<file path="config.mk">
export PLATFORM = ihp-sg13g2
export DESIGN_NAME = serial_sub4_flat
export DESIGN_NICKNAME = d
export VERILOG_FILES = /design/src/rtl/serial_sub4_if.sv /design/src/rtl/serial_sub4.sv /design/src/flat_wrapper.sv
export SDC_FILE = /design/constraint.sdc
export NUM_CORES = 1
export LEC_CHECK = 0
export BUFFER_PORTS_ARGS = -buffer_cell sg13g2_buf_4
export CAP_MARGIN = 15
export CORE_AREA = 20 20 83 86
export DETAILED_ROUTE_END_ITERATION = 8
export DIE_AREA = 0 0 103 106
export PLACE_DENSITY = 0.66
export SYNTH_ARGS = -nofsm -noshare
export SYNTH_HDL_FRONTEND = slang
export SYNTH_SLANG_ARGS = --single-unit
</file>
<file path="constraint.sdc">
create_clock -name clk -period 0.8 [get_ports clk]
set_input_delay 0.04 -clock clk [delete_from_list [all_inputs] [get_ports clk]]
set_output_delay 0.04 -clock clk [all_outputs]
set_load 0.02 [all_outputs]
</file>
<file path="src/rtl/serial_sub4_if.sv">
// serial_sub4_if: start/operand/result bundle for the bit-serial subtractor.
// The ovf signal exists only when SERIAL_SUB4_OVF_EN is defined.
interface serial_sub4_if #(parameter int WIDTH = 4);
    logic             start;
    logic [WIDTH-1:0] a;
    logic [WIDTH-1:0] b;
    logic             b_in;
    logic [WIDTH-1:0] diff;
    logic             b_out;
    logic             busy;
    logic             done;
`ifdef SERIAL_SUB4_OVF_EN
    logic             ovf;
    modport master (output start, a, b, b_in, input diff, b_out, busy, done, ovf);
    modport slave  (input start, a, b, b_in, output diff, b_out, busy, done, ovf);
`else
    modport master (output start, a, b, b_in, input diff, b_out, busy, done);
    modport slave  (input start, a, b, b_in, output diff, b_out, busy, done);
`endif
endinterface

</file>
<file path="src/rtl/serial_sub4.sv">
// serial_sub4: bit-serial a - b - b_in, LSB first, one full-subtractor cell.
// Optional signed-overflow output enabled by defining SERIAL_SUB4_OVF_EN.
module serial_sub4 #(
    parameter int WIDTH = 4
) (
    input logic         clk,
    input logic         rst_n,
    serial_sub4_if.slave bus
);
    localparam int CW = $clog2(WIDTH) + 1;
    typedef enum logic [1:0] {IDLE, SHIFT, DONE} state_t;
    state_t           state, state_nx;
    logic [WIDTH-1:0] a_sr, b_sr, diff_r;
    logic [CW-1:0]    cnt;
    logic             br, b_out_r, accept, last, d, br_nx;
`ifdef SERIAL_SUB4_OVF_EN
    logic             a_msb, b_msb, ovf_r;
`endif
    always_comb begin
        accept   = bus.start && state != SHIFT;
        last     = cnt == CW'(WIDTH - 1);
        d        = a_sr[0] ^ b_sr[0] ^ br;
        br_nx    = (~a_sr[0] & b_sr[0]) | (~(a_sr[0] ^ b_sr[0]) & br);
        state_nx = accept ? SHIFT : (state == SHIFT ? (last ? DONE : SHIFT) : IDLE);
    end
    always_ff @(posedge clk or negedge rst_n) begin
        if (!rst_n) state <= IDLE;
        else        state <= state_nx;
    end
    always_ff @(posedge clk or negedge rst_n) begin
        if (!rst_n) begin
            a_sr    <= '0;
            b_sr    <= '0;
            diff_r  <= '0;
            cnt     <= '0;
            br      <= 1'b0;
            b_out_r <= 1'b0;
`ifdef SERIAL_SUB4_OVF_EN
            a_msb   <= 1'b0;
            b_msb   <= 1'b0;
            ovf_r   <= 1'b0;
`endif
        end else if (accept) begin
            a_sr  <= bus.a;
            b_sr  <= bus.b;
            br    <= bus.b_in;
            cnt   <= '0;
`ifdef SERIAL_SUB4_OVF_EN
            a_msb <= bus.a[WIDTH-1];
            b_msb <= bus.b[WIDTH-1];
`endif
        end else if (state == SHIFT) begin
            a_sr   <= a_sr >> 1;
            b_sr   <= b_sr >> 1;
            br     <= br_nx;
            cnt    <= cnt + CW'(1);
            diff_r <= {d, diff_r[WIDTH-1:1]};
            if (last) begin
                b_out_r <= br_nx;
`ifdef SERIAL_SUB4_OVF_EN
                // d on the last bit is the final diff MSB
                ovf_r   <= (a_msb ^ b_msb) & (a_msb ^ d);
`endif
            end
        end
    end
    assign bus.diff  = diff_r;
    assign bus.b_out = b_out_r;
    assign bus.busy  = state == SHIFT;
    assign bus.done  = state == DONE;
`ifdef SERIAL_SUB4_OVF_EN
    assign bus.ovf   = ovf_r;
`endif
endmodule

</file>
<file path="src/flat_wrapper.sv">
// flat-port wrapper written by rule: the top's interface ports become plain ports
module serial_sub4_flat 
#(
    parameter int WIDTH = 4
)
  (clk, rst_n, bus_start, bus_a, bus_b, bus_b_in, bus_diff, bus_b_out, bus_busy, bus_done);
  serial_sub4_if #(.WIDTH(WIDTH)) bus_i ();
  input logic clk;
  input logic rst_n;
  input wire logic [$bits(bus_i.start)-1:0] bus_start;
  input wire logic [$bits(bus_i.a)-1:0] bus_a;
  input wire logic [$bits(bus_i.b)-1:0] bus_b;
  input wire logic [$bits(bus_i.b_in)-1:0] bus_b_in;
  output wire logic [$bits(bus_i.diff)-1:0] bus_diff;
  output wire logic [$bits(bus_i.b_out)-1:0] bus_b_out;
  output wire logic [$bits(bus_i.busy)-1:0] bus_busy;
  output wire logic [$bits(bus_i.done)-1:0] bus_done;
  assign bus_i.start = bus_start;
  assign bus_i.a = bus_a;
  assign bus_i.b = bus_b;
  assign bus_i.b_in = bus_b_in;
  assign bus_diff = bus_i.diff;
  assign bus_b_out = bus_i.b_out;
  assign bus_busy = bus_i.busy;
  assign bus_done = bus_i.done;
  serial_sub4 #(.WIDTH(WIDTH)) u_core (.clk(clk), .rst_n(rst_n), .bus(bus_i));
endmodule
</file>
Word-level counts from Yosys, hierarchy flattened
Cells that the tools add are included.
{"block": "word_totals", "reg_bits": 19, "inputBits": 12, "output_inout_bits": 7, "elab_cells": 35}
{"block": "classes", "n_addsub": 1, "n_eq_ne": 4, "n_mux": 11, "bitwise": 8, "n_reduce_logical": 4}
{"operator": "two-way mux 4 bit", "count": 4}
{"operator": "two-way mux 2 bit", "count": 3}
{"operator": "two-way mux 3 bit", "count": 2}
{"operator": "adder 3 x 1 -> 3 bit, second input constant", "count": 1}
{"operator": "equality test 3 x 2 -> 1 bit, second input constant", "count": 1}
{"operator": "inverter 1 bit", "count": 3}
{"operator": "AND reduction 3 bit", "count": 1}
{"operator": "bitwise AND 1 bit", "count": 2}
{"operator": "equality test 2 x 1 -> 1 bit, second input constant", "count": 1}
{"operator": "equality test 2 bit, second input constant", "count": 1}
{"operator": "two-way mux 1 bit", "count": 2}
{"operator": "inequality test 2 x 1 -> 1 bit, second input constant", "count": 1}
{"operator": "AND reduction 2 bit", "count": 1}
{"operator": "nonzero test 2 bit", "count": 1}
{"operator": "bitwise XOR 1 bit", "count": 2}
{"operator": "logical AND 1 bit", "count": 1}
{"operator": "OR 1 bit", "count": 1}

Longest topological paths before layout
Gate-level depths: netlist (run 1).
{"block": "depth", "depth_word": 6, "depth_mapped": 5, "mapped_depth_nobuf": 4}

Worst setup path after synthesis (run 1)
Ideal clock, no wire load.
{"block": "synth_path", "path_type": "reg2reg", "start": "register u_core.state[1]", "end": "register u_core.b_out_r, in the netlist u_core.bus.b_out", "setup_time_ns": 0.122, "arrival_time_ns": 0.632, "slack_ns": 0.046, "path_stages_with_launch": 5, "n_path_buf": 1, "synth_period_minus_slack_ns": 0.754, "cell_sequence": "dfrbpq_1 nand2b_2 buf_8 nor3_2 mux2_1"}
{"block": "synth_between", "elab_chain_len": 4, "word_cells_on_any_way": 5, "cone_classes": "eq/ne (2); bitwise (1); reduce/logical (2)"}
{"item": "start, declared", "line_no": "serial_sub4.sv:12", "source": "state_t state, state_nx;"}
{"item": "start signal, assigned", "line_no": "serial_sub4.sv:28", "source": "else state <= state_nx;"}
{"item": "inequality test 2 x 1 -> 1 bit", "line_no": "serial_sub4.sv:20", "source": "accept = bus.start && state != SHIFT;"}
{"item": "logical AND 1 bit", "line_no": "serial_sub4.sv:20"}
{"item": "inverter 1 bit (no line)"}
{"item": "AND reduction 3 bit (no line) *"}
{"item": "end signal, assigned", "line_no": "serial_sub4.sv:59", "source": "b_out_r <= br_nx;"}
{"item": "end, declared", "line_no": "serial_sub4.sv:15", "source": "logic br, b_out_r, accept, last, d, br_nx;"}
Every way passes the cells marked *; elsewhere a longest branch is shown, timed or not.
A chain may end at the register's enable or synchronous reset.

Final worst setup path (run 1)
Ends and elaborated chain as after synthesis.

==> results of run 1 <==
[through the flow]
stage / instance area, um2 / power [mW] / util / setup TNS [ns]
6_report: 2088 / 3.914 / 0.5534 / -0.005812
5_1_grt: 2088 / 4.135 / 0.5534 / -0.1382
4_1_cts: 1989 / 3.696 / 0.5269 / -0.003729
3_5_place_dp: 1889 / 3.259 / 0.5005 / 0
3_3_place_gp: 1889 / 3.230 / 0.5005 / 0
2_1_floorplan: 1598 / 2.922 / - / 0
[area by class of cell]
| class | instances | area (um2) | area share |
|---|---|---|---|
| timing repair buffer | 41 | 500.8 | 0.2398 |
| sequential | 19 | 930.8 | 0.4457 |
| inverter | 1 | 10.89 | 0.005213 |
| clock inverter | 1 | 5.443 | 0.002606 |
| clock buffer | 5 | 45.36 | 0.02172 |
| multi-input combinational | 56 | 595.1 | 0.2850 |
[critical path: stages (launching register included)]
cell	delay [ns]
dfrbpq_1	0.18
nand2b_2	0.14
buf_2	0.10
nor3_2	0.10
mux2_1	0.18
[flip-flops by register name, indices dropped and copies added (netlist names)]
signal	flops
u_core.b_sr	4
u_core.bus.diff	4
u_core.br	1
u_core.a_sr	4
u_core.state	2
u_core.cnt	3
u_core.bus.b_out	1
[layout by cell type, fill, tap and decap left out, drive strengths merged]
cell	count
inv	2
mux2	8
buf	46
dfrbpq	19
a21oi	11
o21ai	8
xor2	2
xnor2	1
nor2b	7
nand3b	1
nor2	3
nand2	11
nand2b	3
nor3	1
[metal layers]
layer,part of all wire,vias up
Metal5,0,-
Metal4,0.00073,0
Metal3,0.43,2
Metal2,0.57,278
Metal1,-,372
[logic make-up (layout without fill, tap and decap cells)]
kind of cell | count (synthesis) | after routing | share of synthesized area
AO/OA/AOI/OAI | 19 | 19 | 0.1078
XOR/XNOR | 3 | 3 | 0.02724
buffers and inverters | 5 | 48 | 0.04540
flip-flops | 19 | 19 | 0.5823
multiplexers | 8 | 8 | 0.09535
AND/OR/NAND/NOR | 26 | 26 | 0.1419
[report_power, final]
part	switching, mW	internal, mW
Clock	0.189	0.128
Combinational	0.623	0.952
Sequential	0.162	1.86
Total	0.974	2.94
[path summary, 6_finish.rpt]
kind / startpoint / cells after the start / end / slack [ns]
setup / recovery: u_core.state[1] / 4 / u_core.bus.b_out / -0.006
hold / removal: bus_a[3] / 3 / u_core.a_sr[3] / 0.02
setup reg to reg: u_core.state[1] / 4 / u_core.bus.b_out / -0.006
hold reg to reg: u_core.b_sr[2] / 2 / u_core.b_sr[1] / 0.29
max in group asynchronous: rst_n / 2 / u_core.b_sr[3] / 0.47
min in group asynchronous: rst_n / 1 / u_core.a_sr[3] / 0.04
[timing repair]
action                     4_1_cts  5_1_grt
setup buffers                    4        8
hold buffers                     0        0
setup endpoints to repair        1       11
resized for setup                4        5
pin swaps                        1        2
cloned                           0        0
==> qor.csv, run 1 <==
stage,metric,value,unit
sta,number of max-slew violations in the final report,0,
yosys,number of nets produced by synthesis,92,
power_and_ir_drop,Max VDD drop,27960,uV
yosys,Post-Syn Area,1598,um2
grt,global-route total usage across every layer,0.03718,
route,length of routed wiring on Metal2,1546,um
yosys,Post-synth top flop,dfrbpq_1,
yosys,yosys synthesis warning count,1,
grt,Metal2 layer usage reported by global route,0.09655,
route,final routed DRC violation total,0,
power_and_ir_drop,LEAKAGE,116.5,nW
floorplanning,die height,106,um
placement,placer congestion estimate,0.4988,
sta,Fin Hold WS,0.02253,ns
hold_path,worst hold-check path type,input pin to register,
grt,pin count of the biggest net entering global routing,9,
yosys,share of the synthesized area in the top cell type,0.5823,
worst_setup_path,crit path DAT,0.88,ns
yosys,library cell with the highest instance count after synthesis,dfrbpq_1,
run_status,run status,"finished, violations left",
clocking,worst skew pair latency,0.19,ns
floorplanning,full die area,10920,um2
sta,max-fanout violation count,0,
sta,unrepaired setup endpoints after global routing,true,
floorplanning,initial cell density of the core,0.4236,
route,via density per instance,5.301,
grt,Global Route Metal3 Usage,0.05793,
yosys,post-synthesis instance total,80,
grt,number of global-route vias before repair,700,
route,DR WL Metal4,2,um
placement,worst setup timing slack at the placement stage,0.03093,ns
yosys,ranking of synthesized cells by area,"dfrbpq_1 58%, a21oi_1 6.2%, mux2_2 5.0%",
clocking,root cell of the clock tree,buf_2,
floorplanning,core box area,3774,um2
sta,final cycle utilization of the critical path,1.007,
sta,Final Hold Vio Count,0,
placement,half-perimeter wire length of the detailed placement result,1936,um
layout,number of diodes,0,
sta,normalized max-slew margin,0.9109,
clocking,Clock Pin Slew Worst Setup and Hold Paths,0.05,ns
yosys,most area-hungry cell type in the Yosys netlist,dfrbpq_1,
clocking,number of H-tree branching levels,2,
placement,cell count after placement,106,
route,Starting DRT DRC Count,64,
worst_setup_path,CP Capture Type,register,
sta,final critical-path setup slack,-0.005812,ns
route,detailed-routing iteration count for the pre-antenna-repair pass,3,
floorplanning,I/O pins,19,
grt,initial antenna violation count,0,
clocking,number of sinks handled by clock tree synthesis,19,
sta,Final setup viols,1,
yosys,syn avg cell area,19.98,um2
layout,Post-layout nets,136,
worst_setup_path,kind of start point of the critical path,register,
clocking,clock tree from TritonCTS,done,
sta,min cycle time layout,0.8058,ns
yosys,post-synthesis sequential area ratio,0.5823,
floorplanning,horizontal die dimension,103,um
power_and_ir_drop,power per cell area,1874,nW/um2
sta,actual slew at the worst max-slew pin,0.2235,ns
sta,maximum frequency from static timing analysis,1.241,GHz
yosys,post-synthesis register bit count,19,
clocking,TritonCTS buffer count,5,
layout,share of final-layout standard cells stronger than drive strength 1,0.3008,
grt,first-pass GRT wire length,4341,um
layout,area growth from synthesis to layout,30.65,%
floorplanning,num rows,16,
placement,count of buffers from port buffering,18,
layout,count of fill cells added during filler insertion,221,
route,Total Wirelength,2731,um
grt,Metal4 Usage GRT,0,
clocking,clock buffer depth,2,
worst_setup_path,critical path class,register to register,
run_status,failing checks,setup timing,
yosys,top post-synthesis cells by count,"19 x dfrbpq_1, 11 x a21oi_1, 11 x nand2_1",
sta,skew final,0.006002,ns
route,Wirelength per Cell,22.20,um
grt,final global-route overflow total,0,
route,residual antenna-violating net count after detailed routing,0,
route,Via Count,652,
yosys,post-synth cell types,17,
grt,most congested layer reported by global routing,Metal2,
worst_setup_path,critical-path maximum fanout,4,
floorplanning,Well-Tap Cells,0,
worst_setup_path,Worst Path Required,0.87,ns
flow_run,# Max-Cap Violations,0,
layout,Final Non-Filler Cells,123,
route,routed length on Metal3,1182,um
(Power assumes the default switching activity.)
==> inputs of run 2 (changes only) <==
- CELL_PAD_IN_SITES_DETAIL_PLACEMENT: default -> 2
- CELL_PAD_IN_SITES_GLOBAL_PLACEMENT: default -> 2
- CORE_AREA: 20 20 83 86 -> 20 20 91 94
- DIE_AREA: 0 0 103 106 -> 0 0 111 114
- PLACE_DENSITY: 0.66 -> 0.73
==> run 2 against run 1 <==
The flow still finishes with violations (setup timing); setup slack lost 0.030 ns; flip-flop and latch count did not move; maximum frequency is 3.6% lower; critical path type unchanged; critical endpoint unchanged.
==> qor.csv, run 2 (synthesis results as in run 1) <==
stage,metric,value,unit,change
flow_run,# Max-Cap Violations,0,,unchanged
hold_path,worst hold-check path type,input pin to register,,
route,DR WL Metal4,0,um,-100%
floorplanning,die height,114,um,+7.5%
sta,unrepaired setup endpoints after global routing,true,,
clocking,TritonCTS buffer count,5,,unchanged
grt,first-pass GRT wire length,5018,um,+16%
floorplanning,Well-Tap Cells,0,,unchanged
sta,normalized max-slew margin,0.9559,,+0.04507
worst_setup_path,critical-path maximum fanout,4,,unchanged
sta,actual slew at the worst max-slew pin,0.1105,ns,-0.1130 ns
layout,number of diodes,0,,unchanged
route,final routed DRC violation total,0,,unchanged
floorplanning,num rows,18,,+2
grt,pin count of the biggest net entering global routing,8,,-1
worst_setup_path,kind of start point of the critical path,register,,
sta,max-fanout violation count,0,,unchanged
sta,final critical-path setup slack,-0.03550,ns,-0.02969 ns
sta,skew final,0.0004858,ns,-0.005516 ns
route,Total Wirelength,3186,um,+17%
placement,half-perimeter wire length of the detailed placement result,2329,um,+20%
placement,placer congestion estimate,0.4952,,-0.72%
grt,final global-route overflow total,0,,unchanged
layout,area growth from synthesis to layout,30.87,%,
worst_setup_path,Worst Path Required,0.87,ns,about the same
route,routed length on Metal3,1395,um,+18%
sta,Final setup viols,1,,unchanged
route,via density per instance,5.458,,+3.0%
route,Wirelength per Cell,26.55,um,+20%
worst_setup_path,CP Capture Type,register,,
layout,share of final-layout standard cells stronger than drive strength 1,0.3500,,+0.04919
clocking,number of H-tree branching levels,2,,unchanged
sta,Final Hold Vio Count,0,,unchanged
clocking,clock buffer depth,2,,unchanged
placement,count of buffers from port buffering,18,,unchanged
floorplanning,full die area,12650,um2,+16%
floorplanning,core box area,4801,um2,+27%
route,Starting DRT DRC Count,14,,-78%
clocking,root cell of the clock tree,buf_4,,
layout,area of all placed cells without fillers,2092,um2,+0.17%
grt,number of global-route vias before repair,736,,+5.1%
sta,number of max-slew violations in the final report,0,,unchanged
layout,"most common cell after layout, fill and taps aside",buf_4,,
grt,initial antenna violation count,0,,unchanged
sta,Fin Hold WS,0.01958,ns,-0.002950 ns
route,residual antenna-violating net count after detailed routing,0,,unchanged
placement,worst setup timing slack at the placement stage,0.03094,ns,+0.00001220 ns
run_status,run status,"finished, violations left",,
sta,min cycle time layout,0.8355,ns,+0.02969 ns
worst_setup_path,critical path class,register to register,,
layout,Post-layout nets,133,,-2.2%
floorplanning,horizontal die dimension,111,um,+7.8%
floorplanning,I/O pins,19,,unchanged
power_and_ir_drop,"Power, Total",4.027,mW,+2.9%
floorplanning,initial cell density of the core,0.3330,,-0.09060
power_and_ir_drop,LEAKAGE,180.5,nW,+55%
route,detailed-routing iteration count for the pre-antenna-repair pass,3,,unchanged
clocking,clock tree from TritonCTS,done,,
layout,most used cells in the layout excluding fill and tap cells,"23 x buf_4, 19 x dfrbpq_1, 11 x a21oi_1, 11 x buf_1, 10 x nand2_1",,
sta,final cycle utilization of the critical path,1.044,,+0.03711
run_status,failing checks,setup timing,,
grt,global-route total usage across every layer,0.03890,,+0.001718
route,length of routed wiring on Metal2,1791,um,+16%
power_and_ir_drop,power per cell area,1925,nW/um2,+2.7%
sta,maximum frequency from static timing analysis,1.197,GHz,-3.6%
placement,Placed Instance Area,1929,um2,+2.1%
clocking,Clock Pin Slew Worst Setup and Hold Paths,0.04,ns,about the same
route,Via Count,655,,+0.46%
power_and_ir_drop,Max VDD drop,14240,uV,-49%
worst_setup_path,crit path DAT,0.91,ns,+0.03 ns
clocking,worst skew pair latency,0.19,ns,about the same
clocking,number of sinks handled by clock tree synthesis,19,,unchanged
layout,count of fill cells added during filler insertion,314,,+42%
## run 2: stage by stage
stage	instances	util	setup TNS, ns
6_report	120	0.4358	-0.03550
5_1_grt	120	0.4358	-0.2698
4_1_cts	117	0.4244	0
3_5_place_dp	107	0.4017	0
3_3_place_gp	107	0.4017	0
2_1_floorplan	80	-	0
## run 2: repair_timing
item | 4_1_cts | 5_1_grt
hold endpoints to repair | 0 | 0
endpoints found under the setup margin | 1 | 8
hold buffers | 0 | 0
setup buffers | 4 | 3
resized for setup | 0 | 8
pin swaps | 1 | 1
## run 2: power breakdown
group          total (mW)  internal [mW]  switching (mW)
registers            2.04           1.87           0.174
clock network       0.448          0.233           0.214
logic                1.54          0.895           0.644
total                4.03           2.99            1.03
## run 2: cell type report
type	count	area (um2)	share of cell area
Multi-Input combinational cell	56	606.0	0.2897
Clock buffer	5	72.58	0.03469
Inverter	1	10.89	0.005204
Clock inverter	1	5.443	0.002602
Timing Repair Buffer	38	466.3	0.2229
Sequential cell	19	930.8	0.4449
## run 2: final timing paths
kind                               endpoint  cells past startpoint       startpoint  slack [ns]
hold reg to reg              u_core.a_sr[2]                      2   u_core.a_sr[3]        0.29
setup reg to reg           u_core.bus.b_out                      4  u_core.state[1]       -0.04
hold / removal               u_core.b_sr[3]                      3         bus_b[3]        0.02
min in group asynchronous     u_core.cnt[0]                      1            rst_n        0.06
setup / recovery           u_core.bus.b_out                      4  u_core.state[1]       -0.04
max in group asynchronous   u_core.state[0]                      2            rst_n        0.56
## run 2: critical path: stages, from the launching register on
cell	delay [ns]
dfrbpq_1	0.18
nand2b_2	0.15
buf_2	0.11
nor3_2	0.10
mux2_1	0.18
## run 2: layer usage
layer   track usage  share of wire  vias to the layer above
Metal5            0              0                        -
Metal2       0.1006           0.56                      290
Metal3      0.06076           0.44                        0
Metal1            -              -                      365
Metal4            0              0                        0
==> inputs of run 3 (changes only) <==
- CELL_PAD_IN_SITES_DETAIL_PLACEMENT: 2 -> 1
- CELL_PAD_IN_SITES_GLOBAL_PLACEMENT: 2 -> 1
- CORE_AREA: 20 20 91 94 -> 20 20 86 89
- DIE_AREA: 0 0 111 114 -> 0 0 106 109
- PLACE_DENSITY: 0.73 -> 0.72
- SLEW_MARGIN: default -> 20
==> run 3 against run 2 <==
The run now ends clean; total power down 4.0%; critical path type unchanged; sequential share of layout area up 1.1 points; critical path depth unchanged; flip-flop and latch count unchanged.
==> qor.csv, run 3 (synthesis results as in run 1) <==
stage,metric,value,unit,change
run_status,run status,finished clean,,
grt,Metal4 Usage GRT,0,,unchanged
clocking,worst skew pair latency,0.19,ns,about the same
sta,min cycle time layout,0.7932,ns,-0.04226 ns
clocking,TritonCTS buffer count,5,,unchanged
grt,Metal2 layer usage reported by global route,0.09154,,-0.009088
floorplanning,initial cell density of the core,0.3783,,+0.04532
sta,final critical-path setup slack,0.006760,ns,+0.04226 ns
clocking,number of sinks handled by clock tree synthesis,19,,unchanged
power_and_ir_drop,power per cell area,1891,nW/um2,-1.7%
worst_setup_path,CP Capture Type,register,,
layout,Post-layout nets,130,,-2.3%
floorplanning,die height,109,um,-4.4%
route,Wirelength per Cell,24.75,um,-6.8%
placement,Placed Instance Area,1896,um2,-1.7%
layout,number of diodes,0,,unchanged
worst_setup_path,critical-path maximum fanout,3,,-1
floorplanning,horizontal die dimension,106,um,-4.5%
worst_setup_path,Worst Path Required,0.88,ns,about the same
floorplanning,num rows,17,,-1
floorplanning,Well-Tap Cells,0,,unchanged
sta,max-fanout violation count,0,,unchanged
power_and_ir_drop,LEAKAGE,137.2,nW,-24%
route,residual antenna-violating net count after detailed routing,0,,unchanged
worst_setup_path,critical path class,register to register,,
grt,initial antenna violation count,0,,unchanged
grt,most congested layer reported by global routing,Metal2,,
route,Via Count,657,,+0.31%
grt,pin count of the biggest net entering global routing,9,,+1
clocking,clock buffer depth,2,,unchanged
sta,total negative slack,0,ns,+0.03550 ns
clocking,"Hold-fix buffers, CTS",0,,unchanged
floorplanning,full die area,11550,um2,-8.7%
grt,first-pass GRT wire length,4392,um,-12%
flow_run,# Max-Cap Violations,0,,unchanged
route,final routed DRC violation total,0,,unchanged
grt,global-route total usage across every layer,0.03639,,-0.002508
layout,share of final-layout standard cells stronger than drive strength 1,0.3077,,-0.04231
sta,normalized max-slew margin,0.9239,,-0.03205
sta,final cycle utilization of the critical path,0.9916,,-0.05283
clocking,number of H-tree branching levels,2,,unchanged
sta,number of max-slew violations in the final report,0,,unchanged
route,Starting DRT DRC Count,19,,+5
sta,actual slew at the worst max-slew pin,0.1908,ns,+0.08037 ns
clocking,root cell of the clock tree,buf_2,,
sta,unrepaired setup endpoints after global routing,true,,
grt,number of global-route vias before repair,698,,-5.2%
sta,Final Hold Vio Count,0,,unchanged
worst_setup_path,kind of start point of the critical path,register,,
clocking,Clock Pin Slew Worst Setup and Hold Paths,0.06,ns,+0.02 ns
floorplanning,I/O pins,19,,unchanged
placement,half-perimeter wire length of the detailed placement result,2146,um,-7.8%
grt,final global-route overflow total,0,,unchanged
floorplanning,core box area,4226,um2,-12%
placement,count of buffers from port buffering,18,,unchanged
layout,Finished Core Util,0.4835,,+0.04772
layout,area of all placed cells without fillers,2043,um2,-2.3%
grt,Global Route Metal3 Usage,0.05756,,-0.003198
placement,placer congestion estimate,0.4979,,+0.55%
layout,"most common cell after layout, fill and taps aside",dfrbpq_1,,
sta,Fin Hold WS,0.01552,ns,-0.004060 ns
sta,skew final,0.001628,ns,+0.001142 ns
placement,worst setup timing slack at the placement stage,0.01233,ns,-0.01861 ns
sta,Final setup viols,0,,-1
hold_path,worst hold-check path type,input pin to register,,
power_and_ir_drop,Max VDD drop,8603,uV,-40%
layout,most used cells in the layout excluding fill and tap cells,"19 x dfrbpq_1, 17 x buf_4, 11 x nand2_1, 11 x a21oi_1, 11 x buf_1",,
route,detailed-routing iteration count for the pre-antenna-repair pass,3,,unchanged
route,Total Wirelength,2896,um,-9.1%
clocking,clock tree from TritonCTS,done,,
layout,area growth from synthesis to layout,27.81,%,
sta,maximum frequency from static timing analysis,1.261,GHz,+5.3%
worst_setup_path,crit path DAT,0.87,ns,-0.04 ns
route,via density per instance,5.615,,+2.9%
-- run 3: final timing paths --
path                                 start  cells after the start  slack, ns          endpoint
min                               bus_a[3]                      3       0.02    u_core.a_sr[3]
max in group asynchronous            rst_n                      2       0.48    u_core.a_sr[2]
max                        u_core.state[1]                      4      0.007  u_core.bus.b_out
min reg2reg                 u_core.b_sr[1]                      2       0.29    u_core.b_sr[0]
min in group asynchronous            rst_n                      1       0.06     u_core.cnt[0]
max reg2reg                u_core.state[1]                      4      0.007  u_core.bus.b_out
-- run 3: area by class of cell --
type | count | area [um2]
clock buffers | 5 | 45.36
repair buffers | 35 | 455.4
multi-input cells | 56 | 595.1
inverters | 1 | 10.89
fillers | 290 | 2183
flip-flops and latches | 19 | 930.8
clock inverters | 1 | 5.443
-- run 3: report_power, final --
part / switching (mW) / internal, mW
logic: 0.613 / 0.897
registers: 0.167 / 1.86
clock network: 0.200 / 0.128
total: 0.979 / 2.88
-- run 3: critical path: stages (launching register included) --
cell      delay (ns)
dfrbpq_1        0.19
nand2b_2        0.13
buf_2           0.10
nor3_2          0.08
mux2_1          0.18
-- run 3: what timing repair did --
item | in CTS | in global routing
setup buffers | 3 | 4
pin swaps | 1 | 0
setup endpoints to repair | 2 | 6
resized for setup | 4 | 3
-- run 3: per-stage QoR --
| step | std cells | total power [mW] |
|---|---|---|
| floorplan | 80 | 2.922 |
| global placement | 105 | 3.280 |
| detailed placement | 105 | 3.313 |
| CTS | 113 | 3.753 |
| global route | 117 | 4.056 |
| finish | 117 | 3.864 |
-- run 3: metal layers --
layer / wire, um / share of wire
Metal2: 1655 / 0.57
Metal3: 1241 / 0.43
Metal4: 0 / 0
Metal5: 0 / 0
